### config.mk
export PLATFORM = asap7
export DESIGN_NAME = conv_burst_writer
export DESIGN_NICKNAME = d
export VERILOG_FILES = /design/src/rtl/conv_burst_writer.sv
export SDC_FILE = /design/constraint.sdc
export NUM_CORES = 1
export LEC_CHECK = 0
export BUFFER_PORTS_ARGS = -buffer_cell BUFx4_ASAP7_75t_R
export CAP_MARGIN = 20
export CORE_ASPECT_RATIO = 1.1
export CORE_UTILIZATION = 62
export CORNER = TC
export DETAILED_ROUTE_END_ITERATION = 12
export PLACE_DENSITY = 0.91
export SLEW_MARGIN = 15
export SYNTH_ARGS = -nofsm -noshare
export SYNTH_HDL_FRONTEND = slang
export SYNTH_SLANG_ARGS = --single-unit
export TNS_END_PERCENT = 20
### constraint.sdc
# times in ps, capacitances in fF
create_clock -name clk -period 530 [get_ports clk]
set_clock_uncertainty 15 [all_clocks]
set_input_delay 106 -clock clk [delete_from_list [all_inputs] [get_ports clk]]
set_output_delay 106 -clock clk [all_outputs]
set_load 3 [all_outputs]
### src/rtl/conv_burst_writer.sv
// rtl/conv_burst_writer.sv - result FIFO packed into multi-beat bus write bursts inside a granted region
// Optional: CONV_BURST_WRITER_RELU_EN clamps negative results to zero before buffering.
module conv_burst_writer #(
    parameter int          WIDTH      = 32,
    parameter int          ADDR_W     = 28,
    parameter int          FIFO_DEPTH = 16,
    parameter int          MAX_BURST  = 8,
    parameter logic [3:0]  USER_ID    = 4'h0,
    parameter int          REGION_W   = 10
) (
    input  logic                  clk,
    input  logic                  rst_n,
    input  logic [WIDTH-1:0]      result,
    input  logic                  result_en,
    output logic                  result_ready,
    input  logic [ADDR_W-1:0]     addr,
    input  logic [5:0]            addr_bias,
    input  logic [REGION_W-1:0]   region_words,
    input  logic                  addr_en,
    output logic                  addr_rq,
    input  logic                  flush,
    output logic                  flush_done,
    output logic [ADDR_W-1:0]     awaddr,
    output logic [3:0]            awlen,
    output logic [3:0]            awuser_id,
    output logic                  awuser_ap,
    output logic                  awvalid,
    input  logic                  awready,
    output logic [WIDTH-1:0]      wdata,
    output logic [WIDTH/8-1:0]    wstrb,
    output logic                  wvalid,
    output logic                  wlast,
    input  logic                  wready,
    input  logic [3:0]            wuser_id,
    input  logic                  wuser_last,
    output logic                  overflow,
    output logic                  proto_err
);

    localparam int BYTES = WIDTH / 8;
    localparam int PW    = $clog2(FIFO_DEPTH);
    localparam int CW    = PW + 1;
    localparam logic [31:0] MAXB = 32'(MAX_BURST);

    typedef enum logic [1:0] {S_REQ, S_IDLE, S_AW, S_W} state_t;

    state_t              state_q, state_d;
    logic [WIDTH-1:0]    mem_q [FIFO_DEPTH];
    logic [PW-1:0]       rd_ptr_q, rd_ptr_d, wr_ptr_q, wr_ptr_d;
    logic [CW-1:0]       count_q, count_d;
    logic [ADDR_W-1:0]   cur_q, cur_d, awaddr_q, awaddr_d;
    logic [REGION_W-1:0] rem_q, rem_d;
    logic [3:0]          awlen_q, awlen_d;
    logic [4:0]          beats_q, beats_d, beat_cnt_q, beat_cnt_d;
    logic                flush_pend_q, flush_pend_d;
    logic                overflow_q, overflow_d;
    logic                proto_err_q, proto_err_d;

    logic                full, empty, push, pop, accept, issue, done_flush;
    logic [WIDTH-1:0]    push_data;
    logic [31:0]         cnt32, rem32, cap, burst_n;
    logic [ADDR_W-1:0]   bias_bytes, burst_bytes;
    logic [REGION_W-1:0] rem_left;

    assign full   = (count_q == CW'(FIFO_DEPTH));
    assign empty  = (count_q == '0);
    assign wvalid = (state_q == S_W) && !empty;
    assign accept = wvalid && wready && (wuser_id == USER_ID);
    assign pop    = accept;
    // A full FIFO still takes a word when the head leaves in the same cycle.
    assign push   = result_en && (!full || pop);

`ifdef CONV_BURST_WRITER_RELU_EN
    assign push_data = result[WIDTH-1] ? '0 : result;
`else
    assign push_data = result;
`endif

    assign result_ready = !full;
    assign wdata        = empty ? '0 : mem_q[rd_ptr_q];
    assign wstrb        = wvalid ? {BYTES{1'b1}} : '0;
    assign wlast        = wvalid && (beat_cnt_q == beats_q - 5'd1);
    assign awvalid      = (state_q == S_AW);
    assign awaddr       = awaddr_q;
    assign awlen        = awlen_q;
    assign awuser_id    = USER_ID;
    assign awuser_ap    = 1'b1;
    assign addr_rq      = (state_q == S_REQ);
    assign overflow     = overflow_q;
    assign proto_err    = proto_err_q;
    assign done_flush   = flush_pend_q && empty && ((state_q == S_IDLE) || (state_q == S_REQ));
    assign flush_done   = done_flush;

    // Burst size never exceeds what remains in the region, so bursts stop at its end.
    always_comb begin
        cnt32   = 32'(count_q);
        rem32   = 32'(rem_q);
        cap     = (MAXB < rem32) ? MAXB : rem32;
        burst_n = (cnt32 < cap) ? cnt32 : cap;
        issue   = (cnt32 >= cap) || (flush_pend_q && !empty);
    end

    assign bias_bytes  = ADDR_W'(addr_bias) * ADDR_W'(BYTES);
    assign burst_bytes = ADDR_W'(beats_q) * ADDR_W'(BYTES);
    assign rem_left    = rem_q - REGION_W'(beats_q);

    always_comb begin
        rd_ptr_d     = pop  ? rd_ptr_q + PW'(1) : rd_ptr_q;
        wr_ptr_d     = push ? wr_ptr_q + PW'(1) : wr_ptr_q;
        count_d      = count_q + CW'(push) - CW'(pop);
        overflow_d   = overflow_q || (result_en && full && !pop);
        proto_err_d  = proto_err_q || (accept && (wuser_last != wlast));
        flush_pend_d = flush || (flush_pend_q && !done_flush);
    end

    always_comb begin
        state_d    = state_q;
        cur_d      = cur_q;
        rem_d      = rem_q;
        awaddr_d   = awaddr_q;
        awlen_d    = awlen_q;
        beats_d    = beats_q;
        beat_cnt_d = beat_cnt_q;
        case (state_q)
            S_REQ: begin
                if (addr_en) begin
                    cur_d   = addr + bias_bytes;
                    rem_d   = region_words;
                    state_d = S_IDLE;
                end
            end
            S_IDLE: begin
                if (issue) begin
                    awaddr_d   = cur_q;
                    awlen_d    = 4'(burst_n - 32'd1);
                    beats_d    = 5'(burst_n);
                    beat_cnt_d = '0;
                    state_d    = S_AW;
                end
            end
            S_AW: begin
                if (awready) state_d = S_W;
            end
            S_W: begin
                if (accept) begin
                    if (wlast) begin
                        cur_d      = cur_q + burst_bytes;
                        rem_d      = rem_left;
                        beat_cnt_d = '0;
                        state_d    = (rem_left == '0) ? S_REQ : S_IDLE;
                    end else begin
                        beat_cnt_d = beat_cnt_q + 5'd1;
                    end
                end
            end
            default: state_d = S_REQ;
        endcase
    end

    always_ff @(posedge clk or negedge rst_n) begin
        if (!rst_n) begin
            state_q      <= S_REQ;
            rd_ptr_q     <= '0;
            wr_ptr_q     <= '0;
            count_q      <= '0;
            cur_q        <= '0;
            rem_q        <= '0;
            awaddr_q     <= '0;
            awlen_q      <= '0;
            beats_q      <= '0;
            beat_cnt_q   <= '0;
            flush_pend_q <= 1'b0;
            overflow_q   <= 1'b0;
            proto_err_q  <= 1'b0;
        end else begin
            state_q      <= state_d;
            rd_ptr_q     <= rd_ptr_d;
            wr_ptr_q     <= wr_ptr_d;
            count_q      <= count_d;
            cur_q        <= cur_d;
            rem_q        <= rem_d;
            awaddr_q     <= awaddr_d;
            awlen_q      <= awlen_d;
            beats_q      <= beats_d;
            beat_cnt_q   <= beat_cnt_d;
            flush_pend_q <= flush_pend_d;
            overflow_q   <= overflow_d;
            proto_err_q  <= proto_err_d;
        end
    end

    // Storage needs no reset: the pointers alone define what is valid.
    always_ff @(posedge clk) begin
        if (push) mem_q[wr_ptr_q] <= push_data;
    end

endmodule

Word level (Yosys, flattened, before mapping)
Memory sizes are Yosys's and may differ from the RTL's.
Cells that the tools add are included.
{"block": "op_classes", "n_mul": 0, "n_div": 0, "n_addsub": 10, "bitwise": 0, "shift": 0, "n_eq_ne": 11, "n_reduce_logical": 32, "n_mux": 25, "magnitude_cmp": 3}
{"cell": "$mux W28", "count": 3}
{"cell": "$pmux W28 S2", "count": 1}
{"cell": "$mux W10", "count": 4}
{"cell": "$mux W32", "count": 1}
{"cell": "$add A28 B7 Y28", "count": 1}
{"cell": "$add A28 B8 Y28", "count": 1}
{"cell": "$mux W5", "count": 4}
{"cell": "$pmux W10 S2", "count": 1}
{"cell": "$logic_and A1 B1 Y1", "count": 12}
{"cell": "$ge A5 B10 Y1", "count": 1}
{"cell": "$logic_not A10 Y1", "count": 1}
{"cell": "$lt A4 B10 Y1 const A", "count": 1}
{"cell": "$lt A5 B10 Y1", "count": 1}
{"cell": "$mux W2", "count": 5}
{"cell": "$pmux W5 S2", "count": 1}
{"cell": "$sub A10 B5 Y10", "count": 1}
{"cell": "$add A4 B1 Y4 const B", "count": 2}
{"cell": "$ne A2 B2 Y1 const B", "count": 4}
{"cell": "$pmux W2 S4", "count": 1}
{"cell": "$logic_or A1 B1 Y1", "count": 6}
{"cell": "$add A5 B1 Y5", "count": 1}
{"cell": "$add A5 B1 Y5 const B", "count": 1}
{"cell": "$eq A5 B5 Y1", "count": 1}
{"cell": "$eq A5 B5 Y1 const B", "count": 1}
{"cell": "18 further kinds", "count": 25}
{"block": "totals", "n_memories": 1, "latchBits": 0, "word_cells": 95, "inputBits": 88, "out_inout_bits": 81, "rom_bits": 0, "ram_bits": 512, "reg_bits": 98}
{"name": "mem_q", "words": 16, "word_bits": 32, "rd": 1, "rd_ports_with_merged_regs": 0, "write_ports": 1, "line_no": "48", "rtl": "logic [WIDTH-1:0] mem_q [FIFO_DEPTH];"}

Logic depth before layout (Yosys ltp)
Gate-level depths: netlist of run 1.
{"block": "depth", "depth_word": 9, "depth_mapped": 12, "mapped_depth_nobuf": 11}

Worst setup path before layout of run 1
OpenSTA, ideal clock, no wires.
{"block": "synth_path", "path_kind": "in2reg", "start": "in wuser_id[1]", "end": "reg count_q[4]", "path_slack_ps": 73.7, "arrival_time_ps": 422.4, "n_path_buf": 2, "setup_time_ps": 18.9, "t_required_ps": 496.1, "stages": 11, "path_cell_list": "OR4x1 > OR4x1 > BUFx6f > BUFx2 > AND2x2 > AO21x1 > AND2x2 > FAx1 > NOR2x1 > AO32x1 > XNOR2x2"}
{"block": "synth_via", "elab_chain_cells": 6}
{"element": "from (decl)", "line_no": "34", "rtl": "input logic [3:0] wuser_id,"}
{"element": "$logic_not A4 Y1 *", "line_no": "68", "rtl": "assign accept = wvalid && wready && (wuser_id == USER_ID);"}
{"element": "$logic_and A1 B1 Y1 *", "line_no": "68"}
{"element": "$logic_or A1 B1 Y1", "line_no": "71", "rtl": "assign push = result_en && (!full || pop);"}
{"element": "$logic_and A1 B1 Y1", "line_no": "71"}
{"element": "$add A5 B1 Y5", "line_no": "110", "rtl": "count_d = count_q + CW'(push) - CW'(pop);"}
{"element": "$sub A5 B1 Y5 *", "line_no": "110"}
{"element": "named net count_d[4]", "line_no": "50", "rtl": "logic [CW-1:0] count_q, count_d;"}
{"element": "to (signal assigned)", "line_no": "179", "rtl": "count_q <= count_d;"}
{"element": "to (decl)", "line_no": "50"}
The timed path passes the listed nets; every way through them passes the cells marked *.
A chain may end at the register's enable or synchronous reset.

Worst setup path in the final report of run 1
{"block": "layout_path", "start": "reg rd_ptr_q[0]", "end": "out wdata[26]"}
{"block": "layout_via", "elab_chain_cells": 2}
{"element": "from (decl)", "line_no": "49", "rtl": "logic [PW-1:0] rd_ptr_q, rd_ptr_d, wr_ptr_q, wr_ptr_d;"}
{"element": "from (signal assigned)", "line_no": "177", "rtl": "rd_ptr_q <= rd_ptr_d;"}
{"element": "$mem_v2 Z16 W32"}
{"element": "$mux W32", "line_no": "80", "rtl": "assign wdata = empty ? '0 : mem_q[rd_ptr_q];"}
{"element": "to (decl)", "line_no": "29", "rtl": "output logic [WIDTH-1:0] wdata,"}
Every way passes these cells.

==> flow_metrics.py, run 1 <==
metrics = {
    "final_layout": {
        "fin_area_sq_um": 492,
        "flow.area_growth_from_synthesis_pct": 8.15,
        "layout.area.seq_sq_um": 186,
        "diode_insertion_count_for_antenna_repair": 0,
        "fin_nets": 3763,
        "nFillCells": 3163,
        "area_occupied_by_multi_input_gates_sq_um": 228,
        "drive_above_1_share_pct": 32.6,
        "layout.cells.most_common_list": "512 x DFFHQNx1_ASAP7_75t_R, 354 x AO21x1_ASAP7_75t_R, 351 x INVx1_ASAP7_75t_R, 342 x NAND2x1_ASAP7_75t_R, 341 x NOR2x1_ASAP7_75t_R",
        "layout.cells.most_common": "DFFHQNx1_ASAP7_75t_R",
        "final-instance-count-excl-fill": 3955,
    },
    "synth": {
        "synth_flop_cell": "DFFHQNx1_ASAP7_75t_R",
        "synthArstFlopShare_pct": 15.9,
        "syn_area_per_cell_sq_um": 0.128,
        "synthesis.instances": 3559,
        "mappedNetlistArea_sq_um": 455,
        "yosys_register_bits": 609,
        "yosysUniqueCellTypes": 45,
        "synth_warnings": 1,
        "synth_sequential_area_ratio_pct": 40.9,
    },
    "critical_path": {
        "critical_path_arrival_ps": 438,
        "end_kind": "primary output",
        "worstPathRequired_ps": 409,
        "crit_path_start_kind": "flip-flop",
        "regToRegStartpoint": "count_q[4]",
        "slowest_delay_ps": 71,
        "maximum_fanout_count_along_the_critical_path": 47,
        "timing.critical_path.buf_inv": 3,
        "worst_r2r_endpoint": "mem_q[4][6]",
        "cp_top_family": "buffers and inverters",
        "regToRegSetupSlack_ps": 58,
        "ff2ff_path_depth": 7,
        "worst_path_max_delay_cell": "DFFASRHQNx1_ASAP7_75t_R",
        "critical_path.cell_chain": "BUFx3 -> BUFx24 -> NAND2x1 -> OA211x2 -> OR3x1 -> AND3x1 -> OA21x2 -> BUFx4",
        "timing_worst_setup_path_type": "flip-flop to primary output",
    },
    "sta": {
        "transition_time_of_the_tightest_slew_check_pin_ps": 214,
        "setup_viol_count_final": 17,
        "min_period_over_period_pct": 105,
        "rsz0062_at_grt": "true",
        "max_clock_freq_mhz": 1790,
        "worst_slack_setup_final_ps": -29.0,
        "shortest_clock_period_the_worst_path_allows_after_layout_ps": 559,
        "hold_viol_final": 0,
        "slew_violations": 0,
        "setup-tns-final_ps": -193,
        "relSlewSlack_pct": 33.1,
    },
    "routing": {
        "wl_m4_microns": 1490,
        "drc_errors": 0,
        "routed-via-count": 32000,
        "drt-vias-per-instance": 8.09,
        "drt.antenna.violating_nets": 0,
        "routedLengthm2_microns": 3140,
        "drt_pre_antenna_iters": 4,
        "wl_per_cell_microns": 2.51,
        "m3_length_microns": 5070,
        "route.final.wire_length_microns": 9950,
        "drt_iter0_drc": 907,
    },
    "placed_design": {
        "dp.final_hpwl_microns": 5840,
        "port_buffers": 163,
        "dpl_cell_area_sq_um": 465,
        "final_gp_congestion": 0.570,
        "place_inst": 3853,
    },
    "clock_tree": {
        "cts_tree": "built",
        "clockRootBuffer": "BUFx8_ASAP7_75t_R",
        "ctsLongestPathBuffers": 3,
        "tritoncts_num_sinks": 609,
        "cts_htree_levels": 2,
        "clk_pin_slew_ps": 18,
        "worstSkewPairLatency_ps": 97,
        "inserted_clock_buffers": 34,
    },
    "floorplanning": {
        "core_area_sq_um": 723,
        "floorplan.die.height_microns": 30.4,
        "start_util_pct": 62.9,
        "design.portCount": 169,
        "die-width_microns": 27.8,
        "die_area_sq_um": 847,
        "fp-row-count": 104,
    },
    "global_route": {
        "grt_overflow": 0,
        "grt_pass1_wl_microns": 14500,
        "number_of_global_route_vias_before_repair": 28200,
        "grt_max_degree": 131,
        "groute.usage.overall_pct": 12.9,
    },
    "hold_path": {
        "min-delay-path-class": "input port to asynchronous set/reset pin",
    },
    "run_status": {
        "violations_in_the_final_reports": "negative setup slack",
        "run_status": "finished, violations left",
    },
    "power_and_ir_drop": {
        "power.static_leakage_nw": 409,
        "vdd_ir_drop_max_uv": 7160,
        "powerDensity_mw_per_mm2": 16900,
        "finalPower_w": 0.00834,
    },
    "job": {
        "timing.max_cap.violations": 0,
    },
}
[per-layer routing]
layer	part of all wire (%)	track usage, %	vias to the layer above
M1	-	-	12000
M2	32	30.3	17300
M3	51	27.5	2534
M4	15	2.94	220
M5	2.4	2.07	6
M6	0.020	0	2
M7	0.050	0.0654	-
[Yosys cell counts (12+ instances only)]
library cell | count | area [sq um]
AND2x2_ASAP7_75t_R | 129 | 11.3
AND3x1_ASAP7_75t_R | 89 | 7.79
AND4x1_ASAP7_75t_R | 21 | 2.14
AO21x1_ASAP7_75t_R | 354 | 31.0
AO21x2_ASAP7_75t_R | 139 | 14.2
AOI21x1_ASAP7_75t_R | 17 | 1.98
AOI22x1_ASAP7_75t_R | 12 | 1.75
BUFx12f_ASAP7_75t_R | 16 | 4.20
BUFx2_ASAP7_75t_R | 238 | 17.4
BUFx3_ASAP7_75t_R | 29 | 2.54
BUFx6f_ASAP7_75t_R | 19 | 2.77
DFFASRHQNx1_ASAP7_75t_R | 97 | 36.8
DFFHQNx1_ASAP7_75t_R | 512 | 149
INVx1_ASAP7_75t_R | 353 | 15.4
NAND2x1_ASAP7_75t_R | 377 | 33.0
NOR2x1_ASAP7_75t_R | 341 | 29.8
OA211x2_ASAP7_75t_R | 270 | 31.5
OA21x2_ASAP7_75t_R | 183 | 18.7
OA31x2_ASAP7_75t_R | 12 | 2.62
OAI21x1_ASAP7_75t_R | 19 | 2.22
OR2x2_ASAP7_75t_R | 14 | 1.22
OR3x1_ASAP7_75t_R | 158 | 13.8
OR4x1_ASAP7_75t_R | 20 | 2.04
XNOR2x2_ASAP7_75t_R | 26 | 4.17
XOR2x2_ASAP7_75t_R | 17 | 2.73
[worst max path at each step]
stage / endpoint / slack [ps] / depth (start not counted) / start
after floorplan: count_q[4] / 74 / 11 / wuser_id[1]
final: wdata[26] / -29 / 8 / rd_ptr_q[0]
after detailed placement: mem_q[4][16] / 36 / 8 / wuser_id[1]
after global placement: mem_q[4][11] / 41 / 8 / wuser_id[1]
after global routing: wdata[26] / -29 / 8 / rd_ptr_q[0]
after CTS: wdata[30] / -2 / 8 / rd_ptr_q[0]
[cell type report]
class | instances | area share, %
Multi-Input combinational cell | 2285 | 46.3
Sequential cell | 609 | 37.8
Timing Repair Buffer | 284 | 7.36
Inverter | 353 | 3.14
Clock buffer | 53 | 2.65
Tap cell | 261 | 1.55
Tie cell | 102 | 0.906
Clock inverter | 8 | 0.311
[power breakdown]
group          switching, W  leakage, nW  internal, W
combinational       0.00190          253      0.00231
sequential         0.000521          135      0.00260
clock              0.000494         21.1     0.000519
total               0.00291          409      0.00543
[logic make-up (layout without fill, tap and decap cells)]
kind of cell / after synthesis / count (layout) / synth area share [%]
compound gates: 1056 / 1056 / 24.7
xor+xnor: 43 / 43 / 1.51
fa+ha+maj: 13 / 13 / 0.471
buf+inv: 663 / 698 / 9.50
flops: 609 / 609 / 40.9
other cells: 2 / 102 / 0.0192
simple gates: 1173 / 1173 / 22.9
[repair_timing]
action | in CTS | in global routing
setup buffers | 5 | 4
hold buffers | 0 | 1
resized for setup | 16 | 98
gates cloned | 1 | 28
hold endpoints to repair | 0 | 4
setup endpoints to repair | 33 | 33
pin swaps | 4 | 21
[sequential cells by signal, indices dropped and copies added, names as in the netlist]
name          count
awaddr           28
wr_ptr_q          4
proto_err         1
beats_q           4
overflow          1
state_q           2
beat_cnt_q        5
rem_q            10
cur_q            28
flush_pend_q      1
rd_ptr_q          4
count_q           5
mem_q           512
awlen             4
[per-stage QoR]
stage	util [%]	setup WS (ps)	hold slack [ps]
5_1_grt	68.1	-28.9	3.53
2_1_floorplan	-	73.7	41.0
6_report	68.1	-29.0	9.33
3_3_place_gp	64.3	41.3	42.8
4_1_cts	66.5	-2.27	17.5
3_5_place_dp	64.3	36.1	43.8
No activity file was read; power rests on OpenSTA's default activity.
==> inputs of run 2 (changes only) <==
- CORE_UTILIZATION: 62 -> 56
- GPL_ROUTABILITY_DRIVEN: not set -> 0
- PLACE_DENSITY: 0.91 -> 0.88
- SETUP_SLACK_MARGIN: not set -> 5.0
- clock period: 530 -> 510 ps (I/O delays scaled with it)
==> run 2 against run 1 <==
- combinational power increased by 5.7%
- sequential share of layout area barely moved
- critical endpoint is now wdata[10]
- register-to-register slack got worse by 27 ps
- routed wire length about the same
- clock-buffer cell count fell by 7
- the flow still finishes with violations (negative setup slack)
- critical path type unchanged
- final cell count increased by 0.43%
- first-iteration DRC count is 9.8% lower
- non-clock buffer count grew 5
- flip-flop and latch count unchanged
- sequential power grew 4%
- die area increased by 10%
==> flow_metrics.py, run 2 (synthesis gave the netlist of run 1 again) <==
metrics = {
    "run_status": {
        "run_status": "finished, violations left",
        "violations_in_the_final_reports": "negative setup slack",
    },
    "sta": {
        "max_clock_freq_mhz": 1870,
        "rsz0062_at_grt": "true",
        "slew_violations": 0,
        "transition_time_of_the_tightest_slew_check_pin_ps": 237,
        "min_period_over_period_pct": 105,
        "worst_slack_setup_final_ps": -25.7,
        "shortest_clock_period_the_worst_path_allows_after_layout_ps": 536,
        "setup_viol_count_final": 33,
        "hold_viol_final": 0,
        "setup-tns-final_ps": -499,
        "relSlewSlack_pct": 25.8,
    },
    "placed_design": {
        "port_buffers": 163,
        "placement.setup.worst_slack_ps": 13.7,
        "place_inst": 3868,
        "dp.final_hpwl_microns": 5750,
    },
    "clock_tree": {
        "inserted_clock_buffers": 31,
        "cts_tree": "built",
        "clk_pin_slew_ps": 21,
        "tritoncts_num_sinks": 609,
        "cts_htree_levels": 1,
        "ctsLongestPathBuffers": 3,
        "worstSkewPairLatency_ps": 106,
        "clockRootBuffer": "BUFx8_ASAP7_75t_R",
    },
    "final_layout": {
        "final-instance-count-excl-fill": 3972,
        "layout.cells.most_common_list": "512 x DFFHQNx1_ASAP7_75t_R, 367 x NAND2x1_ASAP7_75t_R, 353 x AO21x1_ASAP7_75t_R, 350 x INVx1_ASAP7_75t_R, 341 x NOR2x1_ASAP7_75t_R",
        "fin_nets": 3766,
        "top_register": "mem_q",
        "drive_above_1_share_pct": 32.0,
        "largest_register_ffs": 512,
        "flow.area_growth_from_synthesis_pct": 8.22,
        "layout.cells.most_common": "DFFHQNx1_ASAP7_75t_R",
        "final_util_pct": 61.2,
        "diode_insertion_count_for_antenna_repair": 0,
    },
    "floorplanning": {
        "start_util_pct": 56.5,
        "floorplan.die.height_microns": 31.9,
        "design.portCount": 169,
        "fp-row-count": 110,
        "core_area_sq_um": 805,
        "die_area_sq_um": 931,
        "die-width_microns": 29.2,
    },
    "critical_path": {
        "end_kind": "primary output",
        "worst_path_max_delay_cell": "DFFASRHQNx1_ASAP7_75t_R",
        "regToRegSetupSlack_ps": 32,
        "critical_path.cell_chain": "BUFx10 -> BUFx6f -> BUFx12f -> BUFx12f -> OA211x2 -> OR3x1 -> AND3x1 -> OA21x2 -> BUFx6f",
        "critical_path_arrival_ps": 419,
        "slowest_delay_ps": 72,
        "worstPathRequired_ps": 393,
        "regToRegStartpoint": "count_q[4]",
        "worst_r2r_endpoint": "mem_q[8][16]",
        "timing_worst_setup_path_type": "flip-flop to primary output",
        "crit_path_start_kind": "flip-flop",
        "ff2ff_path_depth": 7,
        "maximum_fanout_count_along_the_critical_path": 13,
    },
    "routing": {
        "drt_iter0_drc": 818,
        "drt.antenna.violating_nets": 0,
        "drc_errors": 0,
        "routed-via-count": 32000,
        "wl_per_cell_microns": 2.50,
        "drt_pre_antenna_iters": 6,
        "route.final.wire_length_microns": 9940,
        "drt-vias-per-instance": 8.06,
    },
    "hold_path": {
        "worst_hold_path.num_cells": 2,
        "hold-path-endpoint": "cur_q[0]",
        "worst_hold_startpoint": "addr[0]",
        "min-delay-path-class": "input port to flip-flop",
    },
    "power_and_ir_drop": {
        "vdd_ir_drop_max_uv": 9870,
        "power.static_leakage_nw": 410,
        "powerDensity_mw_per_mm2": 17700,
    },
    "global_route": {
        "grt_overflow": 0,
        "number_of_global_route_vias_before_repair": 28200,
        "grt_pass1_wl_microns": 15000,
        "grt_max_degree": 85,
        "groute.usage.overall_pct": 12.3,
    },
    "job": {
        "timing.max_cap.violations": 0,
    },
}
-- run 2: changes by cell type in the layout (fill, tap and decap cells not counted), moves of 2 or more --
cell | previous run | this run
BUFx2_ASAP7_75t_R | 5 | 2
BUFx24_ASAP7_75t_R | 5 | 7
BUFx4_ASAP7_75t_R | 159 | 141
BUFx4f_ASAP7_75t_R | 12 | 9
BUFx6f_ASAP7_75t_R | 26 | 48
BUFx8_ASAP7_75t_R | 8 | 5
INVx2_ASAP7_75t_R | 1 | 3
INVx3_ASAP7_75t_R | 3 | 6
INVx6_ASAP7_75t_R | 0 | 2
NAND2x1_ASAP7_75t_R | 342 | 367
NAND2x2_ASAP7_75t_R | 35 | 10
-- run 2: metrics by stage --
stage,area (sq um),total power (W),hold WS (ps)
2_1_floorplan,460,0.00675,41.0
3_5_place_dp,466,0.00730,45.1
5_1_grt,493,0.00895,0.361
4_1_cts,490,0.00860,1.24
6_report,493,0.00872,6.37
3_3_place_gp,466,0.00725,43.1
-- run 2: critical path: cells and delay by family, from the launching register on --
| kind | cells | cell delay (ps) |
|---|---|---|
| flops | 1 | 72 |
| simple gates | 2 | 52 |
| buf+inv | 5 | 118 |
| compound gates | 2 | 62 |
-- run 2: final cells by class --
type                    count  area, sq um
multi-input cells        2285          227
repair inverters            1       0.0583
clock inverters            11         1.44
clock buffers              46         12.8
inverters                 353         15.5
repair buffers            289         37.8
fillers                  3633          312
flip-flops and latches    609          186
well taps                 276         8.05
tie cells                 102         4.46
-- run 2: report_power, final --
part	internal [W]	switching [W]
registers	0.00270	0.000524
clock network	0.000539	0.000506
logic	0.00247	0.00198
-- run 2: metal layers --
| layer | track usage [%] | routed length [microns] | share of wire [%] | vias up |
|---|---|---|---|---|
| M1 | - | - | - | 12000 |
| M2 | 28.5 | 3320 | 33 | 17500 |
| M3 | 26.9 | 5040 | 51 | 2413 |
| M4 | 2.48 | 1390 | 14 | 178 |
| M5 | 1.64 | 185 | 1.9 | 0 |
| M6 | 0 | 0 | 0 | 0 |
| M7 | 0 | 0 | 0 | - |
-- run 2: timing repair --
action / in CTS / in global routing
hold buffers: 1 / 0
gates resized for setup: 105 / 28
setup buffers: 11 / 4
gates cloned: 24 / 7
pin swaps: 31 / 9
endpoints found under the setup margin: 33 / 70
hold endpoints to repair: 1 / 0
-- run 2: worst max path at each step --
| stage | slack, ps | cells past startpoint | start | end |
|---|---|---|---|---|
| 5_1_grt | -37 | 9 | rd_ptr_q[0] | wdata[10] |
| 3_5_place_dp | 14 | 7 | wuser_id[1] | mem_q[10][21] |
| 3_3_place_gp | 17 | 8 | wuser_id[1] | mem_q[1][5] |
| 6_report | -26 | 9 | rd_ptr_q[0] | wdata[10] |
| 4_1_cts | -22 | 9 | rd_ptr_q[0] | wdata[18] |
| 2_1_floorplan | 58 | 11 | wuser_id[1] | count_q[4] |
==> inputs of run 3 (changes only) <==
- CORE_UTILIZATION: 56 -> 67
- PLACE_DENSITY: 0.88 -> 0.95
- clock period: 510 -> 650 ps (I/O delays scaled with it)
==> run 3 against run 2 <==
- final cell count is 3.7% lower
- register-to-register slack better by 99 ps
- routed wire length is 8.0% lower
- global-route usage is 1.3 points higher
- the flow still finishes with violations (negative setup slack)
- die area is 15% lower
- largest cell class unchanged
- via count is 2.1% lower
==> flow_metrics.py, run 3 (synthesis gave the netlist of run 1 again) <==
metrics = {
    "routing": {
        "m3_length_microns": 4660,
        "wl_m4_microns": 1330,
        "route.final.wire_length_microns": 9150,
        "drt_pre_antenna_iters": 7,
        "routedLengthm2_microns": 3000,
        "drc_errors": 0,
        "routed-via-count": 31300,
        "route.top_layer_used": "M7",
        "drt_iter0_drc": 945,
        "drt-vias-per-instance": 8.19,
        "wl_per_cell_microns": 2.39,
        "drt.antenna.violating_nets": 0,
    },
    "clock_tree": {
        "post_cts.resized_instances": 0,
        "cts_hold_repair.buffers": 0,
        "cts_tree": "built",
        "cts_htree_levels": 1,
        "ctsLongestPathBuffers": 3,
        "clk_pin_slew_ps": 19,
        "inserted_clock_buffers": 31,
        "worstSkewPairLatency_ps": 107,
        "post-cts-setup-buffer-count": 0,
        "tritoncts_num_sinks": 609,
        "clockRootBuffer": "BUFx8_ASAP7_75t_R",
    },
    "sta": {
        "setup-tns-final_ps": -0.862,
        "relSlewSlack_pct": 31.7,
        "slew_violations": 0,
        "shortest_clock_period_the_worst_path_allows_after_layout_ps": 651,
        "worst_slack_setup_final_ps": -0.745,
        "hold_ws_ps": 24.3,
        "min_period_over_period_pct": 100,
        "hold_viol_final": 0,
        "setup_viol_count_final": 2,
        "rsz0062_at_grt": "false",
        "transition_time_of_the_tightest_slew_check_pin_ps": 218,
        "max_clock_freq_mhz": 1540,
    },
    "floorplanning": {
        "start_util_pct": 68.0,
        "die_area_sq_um": 788,
        "die-width_microns": 26.9,
        "core_area_sq_um": 669,
        "design.portCount": 169,
        "floorplan.die.height_microns": 29.3,
        "fp-row-count": 100,
    },
    "critical_path": {
        "maximum_fanout_count_along_the_critical_path": 92,
        "end_kind": "primary output",
        "crit_path_start_kind": "flip-flop",
        "slowest_delay_ps": 94,
        "worstPathRequired_ps": 505,
        "cp_top_family": "buffers and inverters",
        "worst_path_max_delay_cell": "DFFASRHQNx1_ASAP7_75t_R",
        "critical_path.cell_chain": "BUFx6f -> BUFx10 -> NAND2x1 -> OA211x2 -> OR3x1 -> AND3x1 -> OA21x2 -> BUFx4",
        "timing_worst_setup_path_type": "flip-flop to primary output",
        "timing.critical_path.buf_inv": 3,
        "critical_path_arrival_ps": 506,
    },
    "global_route": {
        "grt_pass1_wl_microns": 14300,
        "grt_max_degree": 109,
        "groute.usage.overall_pct": 13.6,
        "grt_overflow": 0,
        "number_of_global_route_vias_before_repair": 28400,
    },
    "final_layout": {
        "final-instance-count-excl-fill": 3826,
        "fin_nets": 3696,
        "diode_insertion_count_for_antenna_repair": 0,
        "drive_above_1_share_pct": 30.3,
        "flow.area_growth_from_synthesis_pct": 4.45,
        "largest_register_ffs": 512,
        "top_register": "mem_q",
        "layout.cells.most_common": "DFFHQNx1_ASAP7_75t_R",
        "layout.cells.most_common_list": "512 x DFFHQNx1_ASAP7_75t_R, 377 x NAND2x1_ASAP7_75t_R, 354 x AO21x1_ASAP7_75t_R, 351 x INVx1_ASAP7_75t_R, 341 x NOR2x1_ASAP7_75t_R",
    },
    "power_and_ir_drop": {
        "finalPower_w": 0.00654,
        "vdd_ir_drop_max_uv": 5900,
        "power.static_leakage_nw": 384,
        "powerDensity_mw_per_mm2": 13800,
    },
    "run_status": {
        "run_status": "finished, violations left",
        "violations_in_the_final_reports": "negative setup slack",
    },
    "placed_design": {
        "placement.setup.worst_slack_ps": 116,
        "place_inst": 3769,
        "port_buffers": 163,
        "dp.final_hpwl_microns": 5670,
    },
    "job": {
        "timing.max_cap.violations": 0,
    },
    "hold_path": {
        "min-delay-path-class": "input port to asynchronous set/reset pin",
    },
}
-- run 3: worst reg2reg max path: stages (launching register included) --
cell and delay [ps]:
DFFASRHQNx1_ASAP7_75t_R 91, AND5x2_ASAP7_75t_R 60, OR4x1_ASAP7_75t_R 58, AOI211x1_ASAP7_75t_R 31
BUFx3_ASAP7_75t_R 55, AND3x1_ASAP7_75t_R 39, BUFx3_ASAP7_75t_R 69, NOR2x1_ASAP7_75t_R 60
AO21x1_ASAP7_75t_R 27
-- run 3: cell type report --
class / instances / area, sq um
Clock buffer: 47 / 13.1
Clock inverter: 10 / 1.69
Fill cell: 2984 / 194
Inverter: 353 / 15.5
Multi-Input combinational cell: 2285 / 226
Sequential cell: 609 / 186
Tap cell: 200 / 5.83
Tie cell: 102 / 4.46
Timing Repair Buffer: 220 / 23.0
-- run 3: metal layers --
| layer | vias to the layer above | global-route usage (%) |
|---|---|---|
| M7 | - | 0.0777 |
| M1 | 11800 | - |
| M5 | 2 | 1.56 |
| M4 | 166 | 2.98 |
| M3 | 2362 | 29.3 |
| M2 | 17000 | 31.8 |
| M6 | 2 | 0 |
-- run 3: report_power, final --
part | internal, W | switching [W] | leakage, nW
Clock | 0.000435 | 0.000397 | 21.7
Sequential | 0.00212 | 0.000429 | 135
Combinational | 0.00172 | 0.00144 | 228
Total | 0.00427 | 0.00227 | 384
-- run 3: final timing paths --
| check | startpoint | end | slack, ps | cells past startpoint |
|---|---|---|---|---|
| hold reg to reg | awlen[1] | awlen[1] | 48 | 1 |
| setup reg to reg | count_q[3] | mem_q[6][29] | 131 | 8 |
| min in group clk | addr[0] | cur_q[0] | 34 | 2 |
| setup / recovery | rd_ptr_q[0] | wdata[11] | -0.7 | 8 |
| max in group asynchronous | rst_n | rem_q[0] | 428 | 2 |
| hold / removal | rst_n | rem_q[8] | 24 | 1 |
-- run 3: through the flow --
step	utilization, %	instance area, sq um
after global routing	71.1	476
after detailed placement	68.8	461
after global placement	68.8	461
after CTS	71.1	476
final	71.1	476
after floorplan	-	460
